The PDK used here is ASAP7 with modified .lib files: the timing, capacitance and power values were changed, while the .lef, .gds and wire RC files are unchanged. All results below are for the modified .lib, and differ from what the original PDK gives.

### config.mk
export PLATFORM = asap7
export DESIGN_NAME = z80_bus_arbiter
export DESIGN_NICKNAME = d
export VERILOG_FILES = /design/src/rtl/z80_arb_pkg.sv /design/src/rtl/z80_bus_arbiter_counter.sv /design/src/rtl/z80_bus_arbiter.sv
export SDC_FILE = /design/constraint.sdc
export NUM_CORES = 1
export LEC_CHECK = 0
export BUFFER_PORTS_ARGS = -buffer_cell BUFx2_ASAP7_75t_R
export CAP_MARGIN = 10
export CORE_MARGIN = 1
export CORE_UTILIZATION = 35
export CORNER = TC
export CTS_CLUSTER_DIAMETER = 50
export DETAILED_ROUTE_END_ITERATION = 10
export PLACE_DENSITY = 0.67
export SLEW_MARGIN = 20
export SYNTH_ARGS = -nofsm -noshare
export SYNTH_HDL_FRONTEND = slang
export SYNTH_HIERARCHICAL = 1
export SYNTH_MINIMUM_KEEP_SIZE = 0
export SYNTH_SLANG_ARGS = --single-unit
export TC_NLDM_LIB_FILES = /design/modified/asap7sc7p5t_AO_RVT_TT_nldm_211120.lib /design/modified/asap7sc7p5t_INVBUF_RVT_TT_nldm_220122.lib /design/modified/asap7sc7p5t_OA_RVT_TT_nldm_211120.lib /design/modified/asap7sc7p5t_SIMPLE_RVT_TT_nldm_211120.lib /design/modified/asap7sc7p5t_SEQ_RVT_TT_nldm_220123.lib
### constraint.sdc
# times in ps, capacitances in fF
create_clock -name clk -period 230 [get_ports clk]
set_input_delay 34.5 -clock clk [delete_from_list [all_inputs] [get_ports clk]]
set_output_delay 34.5 -clock clk [all_outputs]
set_load 3 [all_outputs]
### src/rtl/z80_arb_pkg.sv
// z80_arb_pkg: shared types and constants for the Z80 memory-port arbiter.
// Rev 1.0
`default_nettype none

package z80_arb_pkg;

  localparam int ARB_CNT_W = 16;

  typedef enum logic [1:0] {
    IDLE    = 2'd0,
    REQ     = 2'd1,
    GRANT   = 2'd2,
    RELEASE = 2'd3
  } arb_state_t;

endpackage

`default_nettype wire

### src/rtl/z80_bus_arbiter_counter.sv
// arb_down_counter: loadable down counter that saturates at zero, with zero/one flags.
// Rev 1.0
`default_nettype none

module arb_down_counter
  import z80_arb_pkg::*;
#(
  parameter int WIDTH = ARB_CNT_W
) (
  input  logic             clk,
  input  logic             reset_n,
  input  logic             load,
  input  logic [WIDTH-1:0] load_val,
  input  logic             dec,
  output logic             zero,
  output logic             one
);

  logic [WIDTH-1:0] r_count;

  always_ff @(posedge clk or negedge reset_n) begin
    if (!reset_n) begin
      r_count <= '0;
    end else if (load) begin
      r_count <= load_val;
    end else if (dec && (r_count != '0)) begin
      r_count <= r_count - 1'b1;
    end
  end

  assign zero = (r_count == '0);
  assign one  = (r_count == WIDTH'(1));

endmodule

`default_nettype wire

### src/rtl/z80_bus_arbiter.sv
// z80_bus_arbiter: shares system memory between the CPU and one DMA requester via BUSRQ/BUSAK.
// Rev 1.0
`default_nettype none

module z80_bus_arbiter
  import z80_arb_pkg::*;
#(
  parameter int MAX_HOLD = 100,
  parameter int GAP      = 4
) (
  input  logic        clk,
  input  logic        reset_n,
  output logic        cpu_busrq_n,
  input  logic        cpu_busak_n,
  input  logic [15:0] cpu_a,
  input  logic [7:0]  cpu_do,
  input  logic        cpu_mreq_n,
  input  logic        cpu_wr_n,
  input  logic        dma_req,
  output logic        dma_gnt,
  input  logic [15:0] dma_a,
  input  logic [7:0]  dma_do,
  input  logic        dma_we,
  output logic [15:0] mem_a,
  output logic [7:0]  mem_wdata,
  output logic        mem_we,
  output logic        forced_rel
);

  localparam logic [ARB_CNT_W-1:0] C_MAX_HOLD = ARB_CNT_W'(MAX_HOLD);
  localparam logic [ARB_CNT_W-1:0] C_GAP      = ARB_CNT_W'(GAP);

  arb_state_t r_state;
  arb_state_t w_next;

  logic r_busrq_n;
  logic r_gnt;
  logic r_forced;

  logic w_hold_load;
  logic w_hold_dec;
  logic w_hold_zero;
  logic w_hold_one;
  logic w_hold_expire;
  logic w_gap_load;
  logic w_gap_dec;
  logic w_gap_zero;
  logic w_gap_one;
  logic w_forced;

  arb_down_counter #(.WIDTH(ARB_CNT_W)) u_hold_cnt (
    .clk      (clk),
    .reset_n  (reset_n),
    .load     (w_hold_load),
    .load_val (C_MAX_HOLD),
    .dec      (w_hold_dec),
    .zero     (w_hold_zero),
    .one      (w_hold_one)
  );

  arb_down_counter #(.WIDTH(ARB_CNT_W)) u_gap_cnt (
    .clk      (clk),
    .reset_n  (reset_n),
    .load     (w_gap_load),
    .load_val (C_GAP),
    .dec      (w_gap_dec),
    .zero     (w_gap_zero),
    .one      (w_gap_one)
  );

  assign w_hold_dec    = (r_state == GRANT);
  assign w_gap_dec     = (r_state == IDLE);
  // A hold count of zero means unlimited, so only a live count reaching 1 expires.
  assign w_hold_expire = (MAX_HOLD != 0) && w_hold_one && !w_hold_zero;

  always_comb begin
    w_next      = r_state;
    w_hold_load = 1'b0;
    w_gap_load  = 1'b0;
    w_forced    = 1'b0;
    case (r_state)
      IDLE: begin
        // The final gap count is consumed on the edge that issues the request,
        // so BUSRQ falls exactly GAP cycles after re-entering IDLE.
        if (dma_req && (w_gap_zero || w_gap_one)) begin
          w_next = REQ;
        end
      end
      REQ: begin
        if (!cpu_busak_n) begin
          if (dma_req) begin
            w_next      = GRANT;
            w_hold_load = 1'b1;
          end else begin
            w_next = RELEASE;
          end
        end
      end
      GRANT: begin
        if (!dma_req) begin
          w_next = RELEASE;
        end else if (w_hold_expire) begin
          w_next   = RELEASE;
          w_forced = 1'b1;
        end
      end
      RELEASE: begin
        if (cpu_busak_n) begin
          w_next     = IDLE;
          w_gap_load = 1'b1;
        end
      end
      default: begin
        w_next = IDLE;
      end
    endcase
  end

  // Outputs are decoded from the next state so release and grant take effect on the deciding edge.
  always_ff @(posedge clk or negedge reset_n) begin
    if (!reset_n) begin
      r_state   <= IDLE;
      r_busrq_n <= 1'b1;
      r_gnt     <= 1'b0;
      r_forced  <= 1'b0;
    end else begin
      r_state   <= w_next;
      r_busrq_n <= !((w_next == REQ) || (w_next == GRANT));
      r_gnt     <= (w_next == GRANT);
      r_forced  <= w_forced;
    end
  end

  assign cpu_busrq_n = r_busrq_n;
  assign dma_gnt     = r_gnt;
  assign forced_rel  = r_forced;

  assign mem_a     = r_gnt ? dma_a  : cpu_a;
  assign mem_wdata = r_gnt ? dma_do : cpu_do;
  assign mem_we    = r_gnt ? dma_we : (!cpu_mreq_n && !cpu_wr_n);

endmodule

`default_nettype wire

### asap7_excerpts/config.mk
# Some lines of asap7/config.mk
# The design's config.mk overrides what is set with ?=.
export DONT_USE_CELLS          = *x1p*_ASAP7* *xp*_ASAP7*
export DONT_USE_CELLS          += SDF* ICG*
export IO_PLACER_H             ?= M4
export IO_PLACER_V             ?= M5
export MIN_ROUTING_LAYER       ?= M2
export MIN_CLK_ROUTING_LAYER   ?= M4
export MAX_ROUTING_LAYER       ?= M7
### asap7_excerpts/tech.lef
# Some lines of asap7/lef/asap7_tech_1x_201209.lef
LAYER M1
  TYPE ROUTING ;
  DIRECTION VERTICAL ;
  PITCH 0.036 ;
  WIDTH 0.018 ;
END M1
LAYER M2
  TYPE ROUTING ;
  DIRECTION HORIZONTAL ;
  WIDTH 0.018 ;
  PITCH 0.045 0.036 ;
END M2
LAYER M3
  TYPE ROUTING ;
  DIRECTION VERTICAL ;
  PITCH 0.036 ;
  WIDTH 0.018 ;
END M3
LAYER M4
  TYPE ROUTING ;
  DIRECTION HORIZONTAL ;
  PITCH 0.048 ;
  WIDTH 0.024 ;
END M4
LAYER M5
  TYPE ROUTING ;
  DIRECTION VERTICAL ;
  PITCH 0.048 ;
  WIDTH 0.024 ;
END M5
LAYER M6
  TYPE ROUTING ;
  DIRECTION HORIZONTAL ;
  PITCH 0.064 ;
  WIDTH 0.032 ;
END M6
LAYER M7
  TYPE ROUTING ;
  DIRECTION VERTICAL ;
  PITCH 0.064 ;
  WIDTH 0.032 ;
  TYPE ROUTING ;
  DIRECTION VERTICAL ;
END M7
# Some lines of asap7/lef/asap7sc7p5t_28_R_1x_220121a.lef
SITE asap7sc7p5t
  CLASS CORE ;
  SIZE 0.054 BY 0.270 ;
END asap7sc7p5t
### asap7_excerpts/setRC.tcl
# Some lines of asap7/setRC.tcl
# Resistance in kohm and capacitance in fF, per um of wire. Final timing uses extracted values instead.
set_layer_rc -layer M2 -resistance 4.62311E-02 -capacitance 1.84542E-01
set_layer_rc -layer M3 -resistance 3.63251E-02 -capacitance 1.53955E-01
set_layer_rc -layer M4 -resistance 2.03083E-02 -capacitance 1.89434E-01
set_layer_rc -layer M5 -resistance 1.93005E-02 -capacitance 1.71593E-01
set_layer_rc -layer M6 -resistance 1.18619E-02 -capacitance 1.76146E-01
set_layer_rc -layer M7 -resistance 1.25311E-02 -capacitance 1.47030E-01
set_wire_rc -signal -resistance 3.23151E-02 -capacitance 1.73323E-01
set_wire_rc -clock -resistance 5.13971E-02 -capacitance 1.44549E-01
### asap7_excerpts/modified/cells.lib
/* Modified .lib (not the original ASAP7 values) */
/* An excerpt, not the whole library; the values are the modified ones that the flow read. Cells:
   for some kinds of gate, the type with the most total area after synthesis of the first run. It
   also covers part of the worst setup path after layout of the first run. Delay tables are given
   for some arcs of that path, cut to the rows and columns near its slews and loads. Of an arc's
   conditions, only those that set its delay on the path are kept. The other tables are samples, cut
   to their first index points. Units and nominal conditions, the same in each file, are given once.
   Everything else is left out. */
/* /design/modified/asap7sc7p5t_AO_RVT_TT_nldm_211120.lib (modified) */
library (asap7sc7p5t_AO_RVT_TT_nldm_211120) {
  delay_model : table_lookup;
  capacitive_load_unit (1,ff);
  leakage_power_unit : "1pW";
  time_unit : "1ps";
  voltage_unit : "1V";
  nom_voltage : 0.7;
  lu_table_template (delay_template_7x7_x1) {
    variable_1 : input_net_transition;
    variable_2 : total_output_net_capacitance;
  }
  power_lut_template (power_template_7x7_x1) {
    variable_1 : input_transition_time;
    variable_2 : total_output_net_capacitance;
  }
  cell (AO21x1_ASAP7_75t_R) {
    area : 0.08748;
    leakage_power () {
      value : 90.9998;
    }
    pin (Y) {
      direction : output;
      function : "(A1 * A2) + (B)";
      timing () {
        related_pin : "A2";
        timing_sense : positive_unate;
        timing_type : combinational;
        cell_rise (delay_template_7x7_x1) {
          index_1 ("5, 10");
          index_2 ("0.72, 1.44");
          values ( \
            "12.4348, 14.8778", \
            "13.5636, 16.0016" \
          );
        }
      }
      internal_power () {
        related_pin : "B";
        when : "(!A1 * !A2)";
        rise_power (power_template_7x7_x1) {
          index_1 ("5, 10, 20");
          index_2 ("0.72, 1.44, 2.88");
          values ( \
            "0.131394, 0.136664, 0.140979", \
            "0.125986, 0.130958, 0.135431", \
            "0.120687, 0.124878, 0.130523" \
          );
        }
      }
    }
    pin (A1) {
      direction : input;
      capacitance : 0.561585;
    }
    pin (A2) {
      direction : input;
      capacitance : 0.57572;
    }
    pin (B) {
      direction : input;
      capacitance : 0.576444;
    }
  }
}
/* /design/modified/asap7sc7p5t_INVBUF_RVT_TT_nldm_220122.lib (modified) */
library (asap7sc7p5t_INVBUF_RVT_TT_nldm_211120) {
  lu_table_template (delay_template_7x7_x1) {
    variable_1 : input_net_transition;
    variable_2 : total_output_net_capacitance;
  }
  cell (BUFx6f_ASAP7_75t_R) {
    area : 0.1458;
    leakage_power () {
      value : 327.418;
    }
    pin (Y) {
      direction : output;
      function : "A";
      timing () {
        related_pin : "A";
        timing_sense : positive_unate;
        timing_type : combinational;
        cell_rise (delay_template_7x7_x1) {
          index_1 ("20, 40, 80");
          index_2 ("2.88, 5.76, 11.52");
          values ( \
            "17.5557, 19.6977, 23.4721", \
            "21.9922, 24.1997, 28.0156", \
            "28.0415, 30.3526, 34.2349" \
          );
        }
      }
    }
    pin (A) {
      direction : input;
      capacitance : 0.902153;
    }
  }
  cell (INVx1_ASAP7_75t_R) {
    area : 0.04374;
    leakage_power () {
      value : 20.9751;
    }
    pin (Y) {
      direction : output;
      function : "!A";
      timing () {
        related_pin : "A";
        timing_sense : negative_unate;
        timing_type : combinational;
        cell_rise (delay_template_7x7_x1) {
          index_1 ("5, 10");
          index_2 ("0.72, 1.44");
          values ( \
            "4.42058, 6.2984", \
            "5.56759, 7.43418" \
          );
        }
      }
    }
    pin (A) {
      direction : input;
      capacitance : 0.564134;
    }
  }
}
/* /design/modified/asap7sc7p5t_OA_RVT_TT_nldm_211120.lib (modified) */
library (asap7sc7p5t_OA_RVT_TT_nldm_211120) {
  lu_table_template (delay_template_7x7_x1) {
    variable_1 : input_net_transition;
    variable_2 : total_output_net_capacitance;
  }
  cell (OA211x2_ASAP7_75t_R) {
    area : 0.11664;
    leakage_power () {
      value : 98.2365;
    }
    pin (Y) {
      direction : output;
      function : "(A1 * B * C) + (A2 * B * C)";
      timing () {
        related_pin : "A1";
        timing_sense : positive_unate;
        timing_type : combinational;
        cell_rise (delay_template_7x7_x1) {
          index_1 ("5, 10");
          index_2 ("1.44, 2.88, 5.76");
          values ( \
            "16.411, 19.0227, 23.3833", \
            "17.29, 19.905, 24.2604" \
          );
        }
      }
    }
    pin (A1) {
      direction : input;
      capacitance : 0.380712;
    }
    pin (A2) {
      direction : input;
      capacitance : 0.403188;
    }
    pin (B) {
      direction : input;
      capacitance : 0.307173;
    }
    pin (C) {
      direction : input;
      capacitance : 0.315474;
    }
  }
}
/* /design/modified/asap7sc7p5t_SIMPLE_RVT_TT_nldm_211120.lib (modified) */
library (asap7sc7p5t_SIMPLE_RVT_TT_nldm_211120) {
  lu_table_template (delay_template_7x7_x1) {
    variable_1 : input_net_transition;
    variable_2 : total_output_net_capacitance;
  }
  power_lut_template (power_template_7x7_x1) {
    variable_1 : input_transition_time;
    variable_2 : total_output_net_capacitance;
  }
  cell (AND2x2_ASAP7_75t_R) {
    area : 0.08748;
    leakage_power () {
      value : 71.8973;
    }
    pin (Y) {
      direction : output;
      function : "(A * B)";
      internal_power () {
        related_pin : "B";
        rise_power (power_template_7x7_x1) {
          index_1 ("5, 10, 20");
          index_2 ("1.44, 2.88");
          values ( \
            "0.192607, 0.201326", \
            "0.188887, 0.197511", \
            "0.182185, 0.18719" \
          );
        }
      }
    }
    pin (A) {
      direction : input;
      capacitance : 0.512326;
    }
    pin (B) {
      direction : input;
      capacitance : 0.557901;
    }
  }
  cell (AND4x1_ASAP7_75t_R) {
    area : 0.10206;
    pin (Y) {
      direction : output;
      function : "(A * B * C * D)";
      timing () {
        related_pin : "D";
        timing_sense : positive_unate;
        timing_type : combinational;
        cell_rise (delay_template_7x7_x1) {
          index_1 ("20, 40, 80");
          index_2 ("0.72, 1.44, 2.88");
          values ( \
            "30.4526, 34.3982, 41.0257", \
            "32.9234, 36.9211, 43.5718", \
            "36.6372, 40.7112, 47.5153" \
          );
        }
      }
    }
    pin (A) {
      direction : input;
      capacitance : 0.630297;
    }
    pin (B) {
      direction : input;
      capacitance : 0.585672;
    }
    pin (C) {
      direction : input;
      capacitance : 0.582262;
    }
    pin (D) {
      direction : input;
      capacitance : 0.601846;
    }
  }
  cell (NAND2x1_ASAP7_75t_R) {
    area : 0.08748;
    leakage_power () {
      value : 67.5143;
    }
    pin (Y) {
      direction : output;
      function : "(!A) + (!B)";
    }
    pin (A) {
      direction : input;
      capacitance : 0.792146;
    }
    pin (B) {
      direction : input;
      capacitance : 0.792265;
    }
  }
  cell (NAND3x1_ASAP7_75t_R) {
    area : 0.16038;
    pin (Y) {
      direction : output;
      function : "(!A) + (!B) + (!C)";
      timing () {
        related_pin : "A";
        timing_sense : negative_unate;
        timing_type : combinational;
        cell_fall (delay_template_7x7_x1) {
          index_1 ("10, 20, 40");
          index_2 ("1.44, 2.88, 5.76");
          values ( \
            "6.98425, 9.66035, 15.0054", \
            "8.76982, 11.746, 17.0497", \
            "11.124, 15.072, 21.276" \
          );
        }
      }
    }
    pin (A) {
      direction : input;
      capacitance : 1.03486;
    }
    pin (B) {
      direction : input;
      capacitance : 1.00826;
    }
    pin (C) {
      direction : input;
      capacitance : 0.9664;
    }
  }
  cell (NOR2x2_ASAP7_75t_R) {
    area : 0.1458;
    leakage_power () {
      value : 100.117;
    }
    pin (Y) {
      direction : output;
      function : "(!A * !B)";
      timing () {
        related_pin : "A";
        timing_sense : negative_unate;
        timing_type : combinational;
        cell_rise (delay_template_7x7_x1) {
          index_1 ("5, 10, 20");
          index_2 ("1.44, 2.88");
          values ( \
            "9.89597, 12.9311", \
            "11.4785, 14.5333", \
            "13.9748, 17.3867" \
          );
        }
      }
    }
    pin (A) {
      direction : input;
      capacitance : 1.52532;
    }
    pin (B) {
      direction : input;
      capacitance : 1.62016;
    }
  }
  cell (OR3x1_ASAP7_75t_R) {
    area : 0.08748;
    leakage_power () {
      value : 65.1991;
    }
    pin (Y) {
      direction : output;
      function : "(A) + (B) + (C)";
    }
    pin (A) {
      direction : input;
      capacitance : 0.591509;
    }
    pin (B) {
      direction : input;
      capacitance : 0.553062;
    }
    pin (C) {
      direction : input;
      capacitance : 0.553348;
    }
  }
  cell (OR4x2_ASAP7_75t_R) {
    area : 0.11664;
    pin (Y) {
      direction : output;
      function : "(A) + (B) + (C) + (D)";
      timing () {
        related_pin : "D";
        timing_sense : positive_unate;
        timing_type : combinational;
        cell_fall (delay_template_7x7_x1) {
          index_1 ("5, 10, 20");
          index_2 ("1.44, 2.88, 5.76");
          values ( \
            "48.1554, 53.1485, 60.9965", \
            "49.2736, 54.2736, 62.1279", \
            "51.247, 56.2312, 64.1004" \
          );
        }
      }
    }
    pin (A) {
      direction : input;
      capacitance : 0.594252;
    }
    pin (B) {
      direction : input;
      capacitance : 0.551577;
    }
    pin (C) {
      direction : input;
      capacitance : 0.548324;
    }
    pin (D) {
      direction : input;
      capacitance : 0.565738;
    }
  }
  cell (TIEHIx1_ASAP7_75t_R) {
    area : 0.04374;
    leakage_power () {
      value : 0.622551;
    }
    pin (H) {
      direction : output;
      function : "1";
    }
  }
  cell (XNOR2x2_ASAP7_75t_R) {
    area : 0.16038;
    leakage_power () {
      value : 163.211;
    }
    pin (Y) {
      direction : output;
      function : "(A * B) + (!A * !B)";
    }
    pin (A) {
      direction : input;
      capacitance : 0.894843;
    }
    pin (B) {
      direction : input;
      capacitance : 0.86512;
    }
  }
  cell (XOR2x2_ASAP7_75t_R) {
    area : 0.16038;
    pin (Y) {
      direction : output;
      function : "(A * !B) + (!A * B)";
      timing () {
        related_pin : "B";
        timing_sense : negative_unate;
        timing_type : combinational;
        when : "A";
        cell_rise (delay_template_7x7_x1) {
          index_1 ("10, 20");
          index_2 ("1.44, 2.88");
          values ( \
            "31.1902, 34.6396", \
            "34.3429, 37.7918" \
          );
        }
      }
    }
    pin (A) {
      direction : input;
      capacitance : 0.84717;
    }
    pin (B) {
      direction : input;
      capacitance : 0.894269;
    }
  }
}
/* /design/modified/asap7sc7p5t_SEQ_RVT_TT_nldm_220123.lib (modified) */
library (asap7sc7p5t_SEQ_RVT_TT_nldm_220123) {
  lu_table_template (delay_template_7x7) {
    variable_1 : input_net_transition;
    variable_2 : total_output_net_capacitance;
  }
  power_lut_template (passive_power_template_7x1) {
    variable_1 : input_transition_time;
  }
  cell (DFFASRHQNx1_ASAP7_75t_R) {
    area : 0.37908;
    leakage_power () {
      value : 170.247;
    }
    pin (QN) {
      direction : output;
      function : "IQN";
      timing () {
        related_pin : "CLK";
        timing_sense : non_unate;
        timing_type : rising_edge;
        cell_rise (delay_template_7x7) {
          index_1 ("5, 10, 20");
          index_2 ("0.72, 1.44");
          values ( \
            "41.5417, 45.7428", \
            "42.9387, 47.1384", \
            "45.6565, 49.8703" \
          );
        }
      }
    }
    pin (CLK) {
      direction : input;
      capacitance : 0.398093;
      internal_power () {
        when : "(!D * !RESETN * !SETN * !QN)";
        rise_power (passive_power_template_7x1) {
          index_1 ("5, 10, 20");
          values ( \
            "0.19225, 0.190158, 0.186644" \
          );
        }
      }
    }
    pin (D) {
      direction : input;
      capacitance : 0.483044;
    }
    pin (RESETN) {
      direction : input;
      capacitance : 0.636219;
    }
    pin (SETN) {
      direction : input;
      capacitance : 0.928327;
    }
    ff (IQN,IQNN) {
      clear : "!SETN";
      clocked_on : "CLK";
      next_state : "!D";
      preset : "!RESETN";
    }
  }
}
(results with the modified .lib)
# After elaboration in Yosys (flattened, before gate mapping)

Index checks and enable logic that the tools add are counted.

Bits in registers: 37
Input port bits: 55

Add/sub/neg operators: 2
Eq/ne operators: 7
Mux-type cells: 22
Reductions and logical operators: 18

Operator list:

| cell                  | number |
|---|---|
| $mux 16               | 5 |
| $eq 16x1->1 const B   | 2 |
| $logic_not 16->1      | 2 |
| $reduce_bool 16->1    | 2 |
| $sub 16x1->16 const B | 2 |
| $mux 1                | 10 |
| $mux 2                | 5 |
| $mux 8                | 1 |
| $pmux 2 s4            | 1 |
| $eq 2x2->1 const B    | 3 |
| $logic_and 1x1->1     | 5 |
| $eq 2x1->1 const B    | 2 |
| $logic_not 1->1       | 4 |
| $reduce_bool 2->1     | 2 |
| $logic_not 2->1       | 1 |
| $logic_or 1x1->1      | 2 |

# Longest topological paths before layout

Gate-level depths: netlist of the first run.

Word-level depth: 9
Gate-level depth with buffers: 8
Gate-level depth less buffers: 7

# By module

The synthesis of the first run kept the hierarchy.

Modules (own cells, without submodules):

| module           | times used | cells each | area each (um2) | sequential area each (um2) |
|---|---|---|---|---|
| arb_down_counter | 2          | 116        | 16.286          | 6.065 |
| z80_bus_arbiter  | 1          | 89         | 9.331           | 1.895 |

# Worst setup path after synthesis of the first run

No wires, ideal clock.

Kind: flip-flop to flip-flop
Start: register u_gap_cnt.r_count[2]
End: register u_gap_cnt.r_count[10]
Library setup time: 14.9 ps
Arrival: 225.5 ps
Slack: -10.4 ps
Cell stages (with the launch flop): 8
Buffers on the path: 2
Clock period less this slack: 240.4 ps
Cells stage by stage: DFFASRHQNx1 -> AND4x1 -> BUFx6f -> AND4x2 -> BUFx6f -> OR3x1 -> XNOR2x1 -> AO21x2

Word-level cells in the longest chain between the ends: 3
Elaborated cells on any way between the ends: 6
Those cells by class: add/sub (1); mux (2); reduce/logical (3)

Ends and longest elaborated chain:

| item                                                       | RTL line                                                     | source |
|---|---|---|
| start: declaration                                         | z80_bus_arbiter_counter.sv:19                                | `logic [WIDTH-1:0] r_count;` |
| start signal: assignment                                   | z80_bus_arbiter_counter.sv:25                                | `r_count <= load_val;` |
| start signal: assignment                                   | z80_bus_arbiter_counter.sv:27                                | `r_count <= r_count - 1'b1;` |
| $sub 16x1->16 / $reduce_bool 16->1 (equally long branches) | z80_bus_arbiter_counter.sv:27, z80_bus_arbiter_counter.sv:26 |  |
| $mux 16 / $logic_and 1x1->1 (equally long branches)        | z80_bus_arbiter_counter.sv:26                                | `end else if (dec && (r_count != '0)) begin` |
| $mux 16 / $reduce_bool 2->1 (equally long branches)        | n/a                                                          |  |

Parallel ways exist; a longest one is shown, timed or not. The select of a mux whose other input is x is not followed.
A chain may end at the register's enable or synchronous reset.

# Worst setup path after layout of the first run

Start: register u_hold_cnt.r_count[3]
End: register u_hold_cnt.r_count[11]

Word-level cells in the longest chain between the ends: 3
Elaborated cells on any way between the ends: 6
Those cells by class: add/sub (1); mux (2); reduce/logical (3)

Ends and longest elaborated chain:

| item                                                       | RTL line |
|---|---|
| start: declaration                                         | z80_bus_arbiter_counter.sv:19 |
| start signal: assignment                                   | z80_bus_arbiter_counter.sv:25 |
| start signal: assignment                                   | z80_bus_arbiter_counter.sv:27 |
| $sub 16x1->16 / $reduce_bool 16->1 (equally long branches) | z80_bus_arbiter_counter.sv:27, z80_bus_arbiter_counter.sv:26 |
| $mux 16 / $logic_and 1x1->1 (equally long branches)        | z80_bus_arbiter_counter.sv:26 |
| $mux 16 / $reduce_bool 2->1 (equally long branches)        | n/a |

Parallel ways exist; a longest one is shown, timed or not. The select of a mux whose other input is x is not followed.

# Use of the excerpt's cells after synthesis of the first run

Cells by type:

| cell type        | number | area of all instances (um2) |
|---|---|---|
| DFFASRHQNx1      | 37     | 14.026 |
| AND2x2           | 50     | 4.374 |
| AO21x1           | 45     | 3.937 |
| OR3x1            | 18     | 1.575 |
| INVx1            | 34     | 1.487 |
| BUFx6f           | 9      | 1.312 |
| NAND2x1          | 12     | 1.050 |
| NAND3x1          | 6      | 0.962 |
| XNOR2x2          | 6      | 0.962 |
| XOR2x2           | 6      | 0.962 |
| OA211x2          | 6      | 0.700 |
| AND4x1           | 6      | 0.612 |
| NOR2x2           | 4      | 0.583 |
| OR4x2            | 4      | 0.467 |
| TIEHIx1          | 3      | 0.131 |
| other types (21) | 75     | 8.763 |
| all cells        | 321    | 41.903 |

# Cell delays on the worst setup path of the routed design of the first run

Extracted parasitics: loads include the wires, and delays are computed at the effective capacitance, not at the whole load.

Kind: flip-flop to flip-flop
Clock arrival at the launching flip-flop: 47.5 ps

Arc by arc:

| cell type   | timing arc | edges        | wire delay to the input (ps) | input transition (ps) | fanout | output load (fF) | arc delay (ps) |
|---|---|---|---|---|---|---|---|
| DFFASRHQNx1 | CLK to QN  | rise to rise | 0.0                          | 19.0                  | 2      | 1.41             | 49.3 |
| AND4x1      | D to Y     | rise to rise | 0.1                          | 20.9                  | 2      | 2.38             | 38.6 |
| BUFx6f      | A to Y     | rise to rise | 0.5                          | 28.0                  | 7      | 6.19             | 21.5 |
| NAND3x1     | A to Y     | rise to fall | 0.7                          | 12.8                  | 3      | 2.26             | 8.9 |
| OR4x2       | D to Y     | fall to fall | 0.3                          | 13.2                  | 1      | 1.02             | 48.4 |
| XOR2x2      | B to Y     | fall to rise | 0.1                          | 16.1                  | 1      | 0.68             | 31.3 |
| AO21x1      | A2 to Y    | rise to rise | 0.1                          | 8.5                   | 1      | 0.64             | 12.9 |

Arrival: 260.3 ps
Required time: 264.2 ps
Slack: 3.9 ps

(results with the modified .lib)
==> results of run 1 <==
==> metrics by stage <==
stage	std cells	TNS, ps	setup slack [ps]	utilization [%]
floorplan	386	-76.1	-9.53	-
global placement	573	0	0.241	46.5
detailed placement	573	-7.02	-3.76	46.5
CTS	586	0	2.25	47.5
global route	589	-6.97	-2.60	47.8
finish	589	0	3.89	47.8
==> worst paths after layout <==
check                                      start                      to  slack (ps)
max                        u_hold_cnt/r_count[3]  u_hold_cnt/r_count[11]           4
min                                      reset_n   u_gap_cnt/r_count[14]           3
max reg2reg                u_hold_cnt/r_count[3]  u_hold_cnt/r_count[11]           4
min reg2reg                u_gap_cnt/r_count[15]   u_gap_cnt/r_count[15]          57
max in group asynchronous                reset_n    u_gap_cnt/r_count[5]         165
min in group clk                         dma_req                 dma_gnt           7
==> area by class of cell <==
cell class,instances,share of cell area (%)
Multi-Input combinational cell,225,42.2
Tap cell,80,4.14
Clock inverter,2,0.207
Sequential cell,37,24.9
Inverter,35,2.74
Tie cell,69,5.36
Timing Repair Buffer,135,19.4
Clock buffer,6,1.04
==> cell usage after synthesis <==
master       count
XOR2x2           6
BUFx2            8
TIELOx1          1
BUFx3            1
OR4x2            4
AND3x1          13
OAI21x1          5
AOI221x1         2
AO21x2           4
OA211x2          6
BUFx6f           9
OR2x2            1
AO21x1          45
NAND2x1         12
BUFx12f          1
DFFASRHQNx1     37
INVx2            1
NOR2x1           4
OR3x1           18
OR5x2            4
AND5x1           2
BUFx4f           1
OA21x2           2
AND4x1           6
XOR2x1           4
AO222x2          2
TIEHIx1          3
XNOR2x1          4
NOR2x2           4
NAND3x1          6
AND4x2          11
AND2x2          50
AOI211x1         2
INVx1           34
AO221x1          2
XNOR2x2          6
==> cells in the final DEF (no fill, tap or decap), drive strengths merged <==
cell type,n
OAI21,5
AOI221,2
AND3,13
OR4,4
INV,37
BUF,141
DFFASRHQN,37
XOR2,10
AO21,49
OR2,1
AND2,50
NOR2,8
AO222,2
OA211,6
NAND2,12
AO221,2
OA21,2
AOI211,2
XNOR2,10
OR5,4
OR3,18
AND5,2
TIEHI,41
AND4,17
TIELO,28
NAND3,6
==> critical path: stages, from the launching register on <==
cell	delay (ps)
DFFASRHQNx1	49
AND4x1	39
BUFx6f	22
NAND3x1	9
OR4x2	48
XOR2x2	31
AO21x1	13
==> kinds of logic (layout without fill, tap and decap cells) <==
logic type / count (synthesis) / count (layout)
xor+xnor: 20 / 20
other cells: 4 / 69
flops: 37 / 37
buf+inv: 55 / 178
simple gates: 135 / 135
compound gates: 70 / 70
==> layer usage <==
metal / wire, um / share of wire, % / GRT usage (%)
M7: 0 / 0 / 0
M6: 0 / 0 / 0
M5: 10 / 1.1 / 1.16
M4: 116 / 13 / 1.79
M3: 414 / 46 / 13.1
M2: 363 / 40 / 16.0
==> power groups by stage <==
| stage | Sequential (uW) | Combinational, uW | Clock (uW) |
|---|---|---|---|
| final | 282 | 883 | 104 |
| after global routing | 288 | 924 | 112 |
| after CTS | 284 | 877 | 106 |
| after detailed placement | 286 | 874 | 0 |
| after global placement | 284 | 869 | 0 |
| after floorplan | 320 | 641 | 0 |
==> sequential cells by signal, indices dropped and copies added, names as in the netlist <==
| signal | flops |
|---|---|
| forced_rel | 1 |
| u_hold_cnt/r_count | 16 |
| dma_gnt | 1 |
| u_gap_cnt/r_count | 16 |
| r_state | 2 |
| cpu_busrq_n | 1 |
==> what timing repair did <==
action | in CTS | in global routing
endpoints found under the setup margin | 3 | 11
gates resized for setup | 0 | 2
setup buffers | 5 | 3
hold endpoints to repair | 0 | 0
pin swaps | 2 | 2
gates cloned | 0 | 0
==> impl_metrics.py, run 1 <==
metrics = {
    "outcome": {
        "outcome": "completed",
    },
    "synthesis": {
        "synth_area_leader_cell": "DFFASRHQNx1",
        "yosys.area_share.adder_pct": 0,
        "ys_warn_count": 34,
        "yosysSeqAreaShare_pct": 33.5,
        "synth_top_cell_area_share_pct": 33.5,
        "syn_avg_cell_area_um2": 0.131,
        "yosys.area_share.simple_pct": 31.6,
        "synth_cell_types": 36,
        "synth_area_leaders": "DFFASRHQNx1 33%, AND2x2 10%, AO21x1 9.4%",
        "synth-xor-area-share_pct": 7.93,
        "synth_compound_area_share_pct": 17.3,
        "ys_ff_latch": 37,
        "synth.cell_area_um2": 41.9,
        "synth_comb_area_leader": "simple AND/OR/NAND/NOR gates",
        "synthCells": 321,
    },
    "clock_tree": {
        "cts_buffers": 5,
        "cts.reportedPaths.clkPinSlew_ps": 19,
        "cts-root-buf": "BUFx4",
        "cts_hold_buffers": 0,
        "cts_buffer_depth": 2,
        "cts_tree": "done",
        "h-tree-depth": 2,
        "clk_latency_ps": 48,
        "clock_sinks": 37,
    },
    "power": {
        "ir_worst_vdd_uv": 10800,
        "p_total_uw": 1270,
        "swShare_pct": 38.9,
        "power.internal_uw": 775,
        "leakage_uw": 0.0286,
        "pwr_density_cell_nw_per_um2": 22500,
        "sequentialPowerShare_pct": 22.2,
        "netSwitchingPower_uw": 494,
        "clkPwrFrac_pct": 8.2,
        "pwr-share-comb_pct": 69.6,
    },
    "global_route": {
        "grt_pass1_vias": 3169,
        "grt_overflow_total": 0,
        "grt_pass1_wl_um": 1460,
        "grt_max_degree": 29,
        "track_usage_pct": 6.57,
    },
    "timing": {
        "rsz0062_at_grt": "true",
        "fin_crit_ps": 226,
        "setup_viol": 0,
        "drv_slew": 0,
        "max_freq_mhz": 4420,
        "hold_viol": 0,
        "min_period_over_period_pct": 98.3,
        "worst_clock_skew_ps": 3.50,
        "slew_headroom_pct": 66.1,
        "tightest_slew_ps": 109,
        "whs_ps": 3.35,
    },
    "setup_path": {
        "worst-endpoint-arrival_ps": 260,
        "cp_max_fo": 7,
        "worstSetupStartpointType": "flop",
        "endpoint_kind": "flop",
        "crit_type": "flop to flop",
        "reg2reg_depth": 6,
        "worst-endpoint-required_ps": 264,
    },
    "finish": {
        "design_area_um2": 56.3,
        "area_growth_pct": 34.4,
        "fillers": 589,
        "antenna_cells": 0,
        "drive_above_1_share_pct": 47.9,
        "multi_input_area_um2": 23.8,
        "final-seq-area_um2": 14.0,
        "finalNetCount": 563,
    },
    "floorplan": {
        "die-area_um2": 167,
        "initial_utilization_pct": 35.6,
        "die_y_um": 12.9,
        "dieWidth_um": 12.9,
        "ioPinCount": 83,
        "rows": 40,
        "core_um2": 118,
    },
    "hold_path": {
        "hold_class": "primary input to async pin",
    },
    "place": {
        "dpl-instance-area_um2": 54.7,
        "place_hpwl_um": 719,
        "globalplace.congestion": 0.523,
        "portBuffers": 82,
    },
    "run": {
        "maxCapViolations": 0,
    },
    "detailed_routing": {
        "drtPass1Iterations": 3,
        "detail_route.wl_per_cell_um": 1.53,
        "ant_nets": 0,
        "via_count": 3391,
        "drc": 0,
        "drtIter0Drc": 78,
        "avgViaCountPerCell": 5.76,
        "routed_wl_um": 904,
    },
}
Power figures use the tool's default switching activity.
==> inputs of run 2 (changes only) <==
- PLACE_DENSITY: 0.67 -> 0.65
- SLEW_MARGIN: 20 -> unset
- clock period: 230 -> 250 ps (I/O delays scaled with it)
(results with the modified .lib)
==> impl_metrics.py, run 2 (synthesis gave the netlist of run 1 again) <==
metrics = {
    "global_route": {
        "grt_overflow_total": 0,
        "grt_pass1_wl_um": 1390,
        "grtUsagem4_pct": 1.96,
        "top_usage_layer": "M2",
        "track_usage_pct": 6.25,
        "grt_pass1_vias": 2985,
        "grt_use_m2_pct": 15.2,
        "grt.m3_usage_pct": 11.9,
        "grt_max_degree": 38,
    },
    "detailed_routing": {
        "drtIter0Drc": 61,
        "avgViaCountPerCell": 5.77,
        "via_count": 3295,
        "ant_nets": 0,
        "detail_route.wl_per_cell_um": 1.52,
        "routed_wl_um": 868,
        "drc": 0,
        "drtPass1Iterations": 3,
    },
    "place": {
        "place_hpwl_um": 667,
        "portBuffers": 82,
        "pre_cts_ws_ps": 5.12,
        "globalplace.congestion": 0.509,
    },
    "floorplan": {
        "initial_utilization_pct": 35.6,
        "ioPinCount": 83,
        "rows": 40,
        "die-area_um2": 167,
        "die_y_um": 12.9,
        "core_um2": 118,
        "dieWidth_um": 12.9,
    },
    "power": {
        "leakage_uw": 0.0262,
        "netSwitchingPower_uw": 449,
        "ir_worst_vdd_uv": 9880,
        "swShare_pct": 39.8,
        "p_total_uw": 1130,
        "power.internal_uw": 679,
        "pwr_density_cell_nw_per_um2": 20600,
        "clkPwrFrac_pct": 9.2,
        "sequentialPowerShare_pct": 23.5,
        "pwr-share-comb_pct": 67.3,
    },
    "setup_path": {
        "crit_type": "flop to output pin",
        "cp_max_fo": 25,
        "worst-endpoint-required_ps": 213,
        "critPathBufInv": 2,
        "worst-endpoint-arrival_ps": 204,
        "endpoint_kind": "output pin",
        "worstPathCellList": "BUFx3 -> AND2x2 -> AO21x1 -> BUFx2",
        "crit_slowest_cell": "DFFASRHQNx1",
        "slowest_delay_ps": 52,
        "worstSetupStartpointType": "flop",
        "cp_top_family": "buffers and inverters",
    },
    "clock_tree": {
        "cts-resized-gates": 0,
        "cts_hold_buffers": 0,
        "clk_latency_ps": 49,
        "cts-root-buf": "BUFx4",
        "cts_buffers": 5,
        "cts_buffer_depth": 2,
        "cts.reportedPaths.clkPinSlew_ps": 21,
        "clock_sinks": 37,
        "h-tree-depth": 2,
        "cts_setup_buffers": 0,
        "cts_tree": "done",
    },
    "finish": {
        "antenna_cells": 0,
        "layout_common_cells": "82 x BUFx2, 50 x AND2x2, 45 x AO21x1",
        "finalNetCount": 545,
        "final_common_cell": "BUFx2",
        "area_growth_pct": 30.4,
        "top_regs": "u_gap_cnt/r_count (16), u_hold_cnt/r_count (16), r_state (2)",
        "drive_above_1_share_pct": 46.0,
    },
    "hold_path": {
        "hold_class": "primary input to flop",
    },
    "timing": {
        "slew_headroom_pct": 59.7,
        "rsz0062_at_grt": "false",
        "drv_slew": 0,
        "setup_tns_ps": 0,
        "max_freq_mhz": 4150,
        "worst_slack_ps": 8.75,
        "fin_crit_ps": 241,
        "hold_viol": 0,
        "setup_viol": 0,
        "tightest_slew_ps": 129,
        "whs_ps": 5.81,
        "worst_clock_skew_ps": 3.73,
        "min_period_over_period_pct": 96.5,
    },
    "run": {
        "maxCapViolations": 0,
    },
    "outcome": {
        "outcome": "completed",
    },
}
run 2: cell count changes in the layout (fill, tap and decap cells not counted), sizes merged:
cell / previous run / this run
BUF: 141 / 123
run 2: routing by layer:
metal	vias up	wire [um]
M1	1347	-
M7	-	0
M3	165	381
M6	0	0
M5	0	12
M4	7	114
M2	1776	359
run 2: cell type report:
type,instances,area [um2]
tie cells,69,3.02
fillers,584,63.1
clock inverters,2,0.160
clock buffers,6,0.627
flip-flops and latches,37,14.0
multi-input cells,225,23.8
repair buffers,117,9.16
well taps,80,2.33
inverters,35,1.55
run 2: path summary, 6_finish.rpt:
| path | to | from | depth (start not counted) | slack (ps) |
|---|---|---|---|---|
| worst min register to register | u_hold_cnt/r_count[15] | u_hold_cnt/r_count[15] | 2 | 58 |
| max in group asynchronous | cpu_busrq_n | reset_n | 1 | 185 |
| worst max register to register | u_hold_cnt/r_count[13] | u_hold_cnt/r_count[9] | 5 | 9 |
| worst max-delay path | mem_wdata[7] | dma_gnt | 4 | 9 |
| worst min-delay path | dma_gnt | dma_req | 2 | 6 |
| min in group asynchronous | u_hold_cnt/r_count[0] | reset_n | 1 | 13 |
run 2: power groups by stage:
stage / clock network, uW / logic (uW) / registers [uW]
global placement: 0 / 754 / 266
floorplan: 0 / 590 / 294
global route: 112 / 795 / 271
detailed placement: 0 / 757 / 268
finish: 104 / 759 / 265
CTS: 107 / 760 / 265
run 2: stage by stage:
step	std cells	instance area (um2)	utilization (%)
2_1_floorplan	386	44.7	-
3_3_place_gp	558	53.4	45.3
3_5_place_dp	558	53.4	45.3
4_1_cts	566	54.2	46.0
5_1_grt	571	54.7	46.4
6_report	571	54.7	46.4
run 2: worst register-to-register path: stages (launching register included):
cell	delay (ps)
DFFASRHQNx1	54
AND4x2	38
AND4x2	60
OR5x2	42
XOR2x1	19
AO21x1	14
==> inputs of run 3 (changes only) <==
- ABC_AREA: unset -> 1
- clock period: 250 -> 200 ps (I/O delays scaled with it)
(results with the modified .lib)
==> impl_metrics.py, run 3 <==
metrics = {
    "outcome": {
        "outcome": "complete, but fails checks",
        "violations": "setup timing",
    },
    "setup_path": {
        "reg2reg_depth": 6,
        "r2r_end": "u_hold_cnt/r_count[7]",
        "endpoint_kind": "output pin",
        "worstSetupStartpointType": "flop",
        "r2r-start": "r_state[1]",
        "cp_max_fo": 13,
        "worst-endpoint-arrival_ps": 183,
        "crit_path_end": "mem_a[11]",
        "startpoint": "dma_gnt",
        "r2r_setup_slack_ps": 7,
        "worst-endpoint-required_ps": 170,
        "crit_type": "flop to output pin",
    },
    "floorplan": {
        "die-area_um2": 219,
        "die_y_um": 14.8,
        "dieWidth_um": 14.8,
        "initial_utilization_pct": 35.5,
        "rows": 47,
        "ioPinCount": 83,
        "core_um2": 162,
    },
    "power": {
        "pwr_density_cell_nw_per_um2": 27400,
        "leakage_uw": 0.0345,
        "ir_worst_vdd_uv": 5510,
        "p_total_uw": 1960,
    },
    "synthesis": {
        "synthMostInstantiatedCell": "NAND2x1",
        "ys_ff_latch": 37,
        "synth_cell_types": 28,
        "synthArstFlopShare_pct": 100,
        "synth_area_leaders": "DFFASRHQNx1 24%, NAND2x1 24%, NAND3x1 8.7%",
        "synth-xor-area-share_pct": 3.91,
        "yosys.area_share.adder_pct": 0,
        "ys_warn_count": 34,
        "synth_comb_area_leader": "simple AND/OR/NAND/NOR gates",
        "synth.cell_area_um2": 57.4,
        "synth_area_leader_cell": "DFFASRHQNx1",
        "synthFlopType": "DFFASRHQNx1",
        "syn_avg_cell_area_um2": 0.115,
        "yosys-top-cells-count": "155 x NAND2x1, 98 x INVx1, 39 x OAI21x1",
        "synth_compound_area_share_pct": 16.0,
        "yosys.area_share.simple_pct": 42.1,
        "yosysSeqAreaShare_pct": 24.4,
        "synthCells": 499,
        "synth_top_cell_area_share_pct": 24.4,
    },
    "finish": {
        "antenna_cells": 0,
        "drive_above_1_share_pct": 28.3,
        "fillers": 833,
        "top_regs": "u_gap_cnt/r_count (16), u_hold_cnt/r_count (16), r_state (2)",
        "area_growth_pct": 24.9,
        "finalNetCount": 723,
        "layout_common_cells": "153 x NAND2x1, 98 x INVx1, 61 x BUFx2",
        "final-seq-area_um2": 14.0,
        "final_common_cell": "NAND2x1",
        "multi_input_area_um2": 35.7,
        "design_area_um2": 71.7,
    },
    "global_route": {
        "grt_overflow_total": 0,
        "track_usage_pct": 6.39,
        "grt_pass1_vias": 4218,
        "grt_max_degree": 27,
        "grt_pass1_wl_um": 1830,
    },
    "run": {
        "maxCapViolations": 0,
    },
    "detailed_routing": {
        "ant_nets": 0,
        "dr_wl_m3_um": 549,
        "route.layer.m2.wl_um": 403,
        "avgViaCountPerCell": 5.41,
        "drc": 0,
        "drtIter0Drc": 59,
        "dr_wl_m4_um": 82,
        "detail_route.wl_per_cell_um": 1.44,
        "via_count": 4127,
        "routed_wl_um": 1100,
        "drtPass1Iterations": 2,
        "top_layer": "M5",
    },
    "place": {
        "globalplace.congestion": 0.544,
        "portBuffers": 82,
        "dpl-instance-area_um2": 68.9,
        "place_hpwl_um": 896,
    },
    "timing": {
        "slew_headroom_pct": 70.6,
        "rsz0062_at_grt": "true",
        "setup_viol": 25,
        "fin_crit_ps": 213,
        "drv_slew": 0,
        "whs_ps": 6.18,
        "max_freq_mhz": 4700,
        "min_period_over_period_pct": 106,
        "setup_tns_ps": -234,
        "hold_viol": 0,
        "worst_clock_skew_ps": 3.27,
        "worst_slack_ps": -12.6,
        "tightest_slew_ps": 94.1,
    },
    "clock_tree": {
        "cts_buffer_depth": 2,
        "cts_tree": "done",
        "cts_buffers": 5,
        "cts.reportedPaths.clkPinSlew_ps": 19,
        "clk_latency_ps": 48,
        "clock_sinks": 37,
        "h-tree-depth": 2,
        "cts-root-buf": "BUFx4",
    },
    "hold_path": {
        "hold_class": "primary input to flop",
    },
}
-- run 3: cell types whose count changed after synthesis, moves of 17 or more --
cell     previous run  this run
OAI21x1             5        39
AND2x2             50         0
NOR2x1              4        24
NAND2x1            12       155
AO21x1             45        17
INVx1              34        98
OR3x1              18         1
NAND3x1             6        31
-- run 3: cells by family after synthesis --
logic type	after synthesis
flip-flops	37
buffers and inverters	122
XOR/XNOR	14
other	4
AND/OR/NAND/NOR	237
AO/OA/AOI/OAI	85
-- run 3: worst min-delay path by stage --
stage                                      from                    end  slack, ps  cells past startpoint
after floorplan                         reset_n            cpu_busrq_n          8                      0
after global placement    u_hold_cnt/r_count[1]  u_hold_cnt/r_count[1]         50                      1
after detailed placement  u_hold_cnt/r_count[1]  u_hold_cnt/r_count[1]         50                      1
after CTS                           cpu_busak_n             r_state[1]          6                      4
after global routing                    dma_req             forced_rel          4                      2
final                                   dma_req                dma_gnt          6                      4
-- run 3: report_power, final --
group          leakage, uW  internal (uW)  switching [uW]
logic               0.0302            697             807
clock network     0.000641           61.8            65.2
registers          0.00366            251            81.6
-- run 3: cell type report --
type                       instances  share of cell area, %
inverter                         106                   6.91
sequential                        37                   19.6
tie                               69                   4.21
tap                               94                   3.82
timing repair inverter             1                  0.122
multi-input combinational        336                   49.8
clock buffer                       8                   1.02
timing repair buffer             112                   14.6
-- run 3: critical path, stage by stage, from the launching register on --
cell and delay [ps]:
DFFASRHQNx1 56, BUFx6f 26, NAND2x1 10, INVx1 5
AO21x2 18, BUFx4f 17
-- run 3: what timing repair did --
action / in CTS / in global routing
gates resized for setup: 65 / 3
endpoints found under the setup margin: 25 / 26
hold buffers: 1 / 0
hold endpoints to repair: 13 / 0
cloned: 1 / 1
setup buffers: 1 / 0
-- run 3: through the flow --
step	worst slack [ps]	instances	utilization, %
2_1_floorplan	3.11	564	-
3_3_place_gp	13.0	751	42.6
3_5_place_dp	9.52	751	42.6
4_1_cts	-12.7	762	44.2
5_1_grt	-20.0	763	44.4
6_report	-12.6	763	44.4
-- run 3: layer usage --
| metal | track usage (%) | vias to the layer above |
|---|---|---|
| M5 | 1.84 | 0 |
| M7 | 0 | - |
| M6 | 0 | 0 |
| M3 | 13.8 | 153 |
| M4 | 1.87 | 58 |
| M1 | - | 1772 |
| M2 | 13.4 | 2144 |
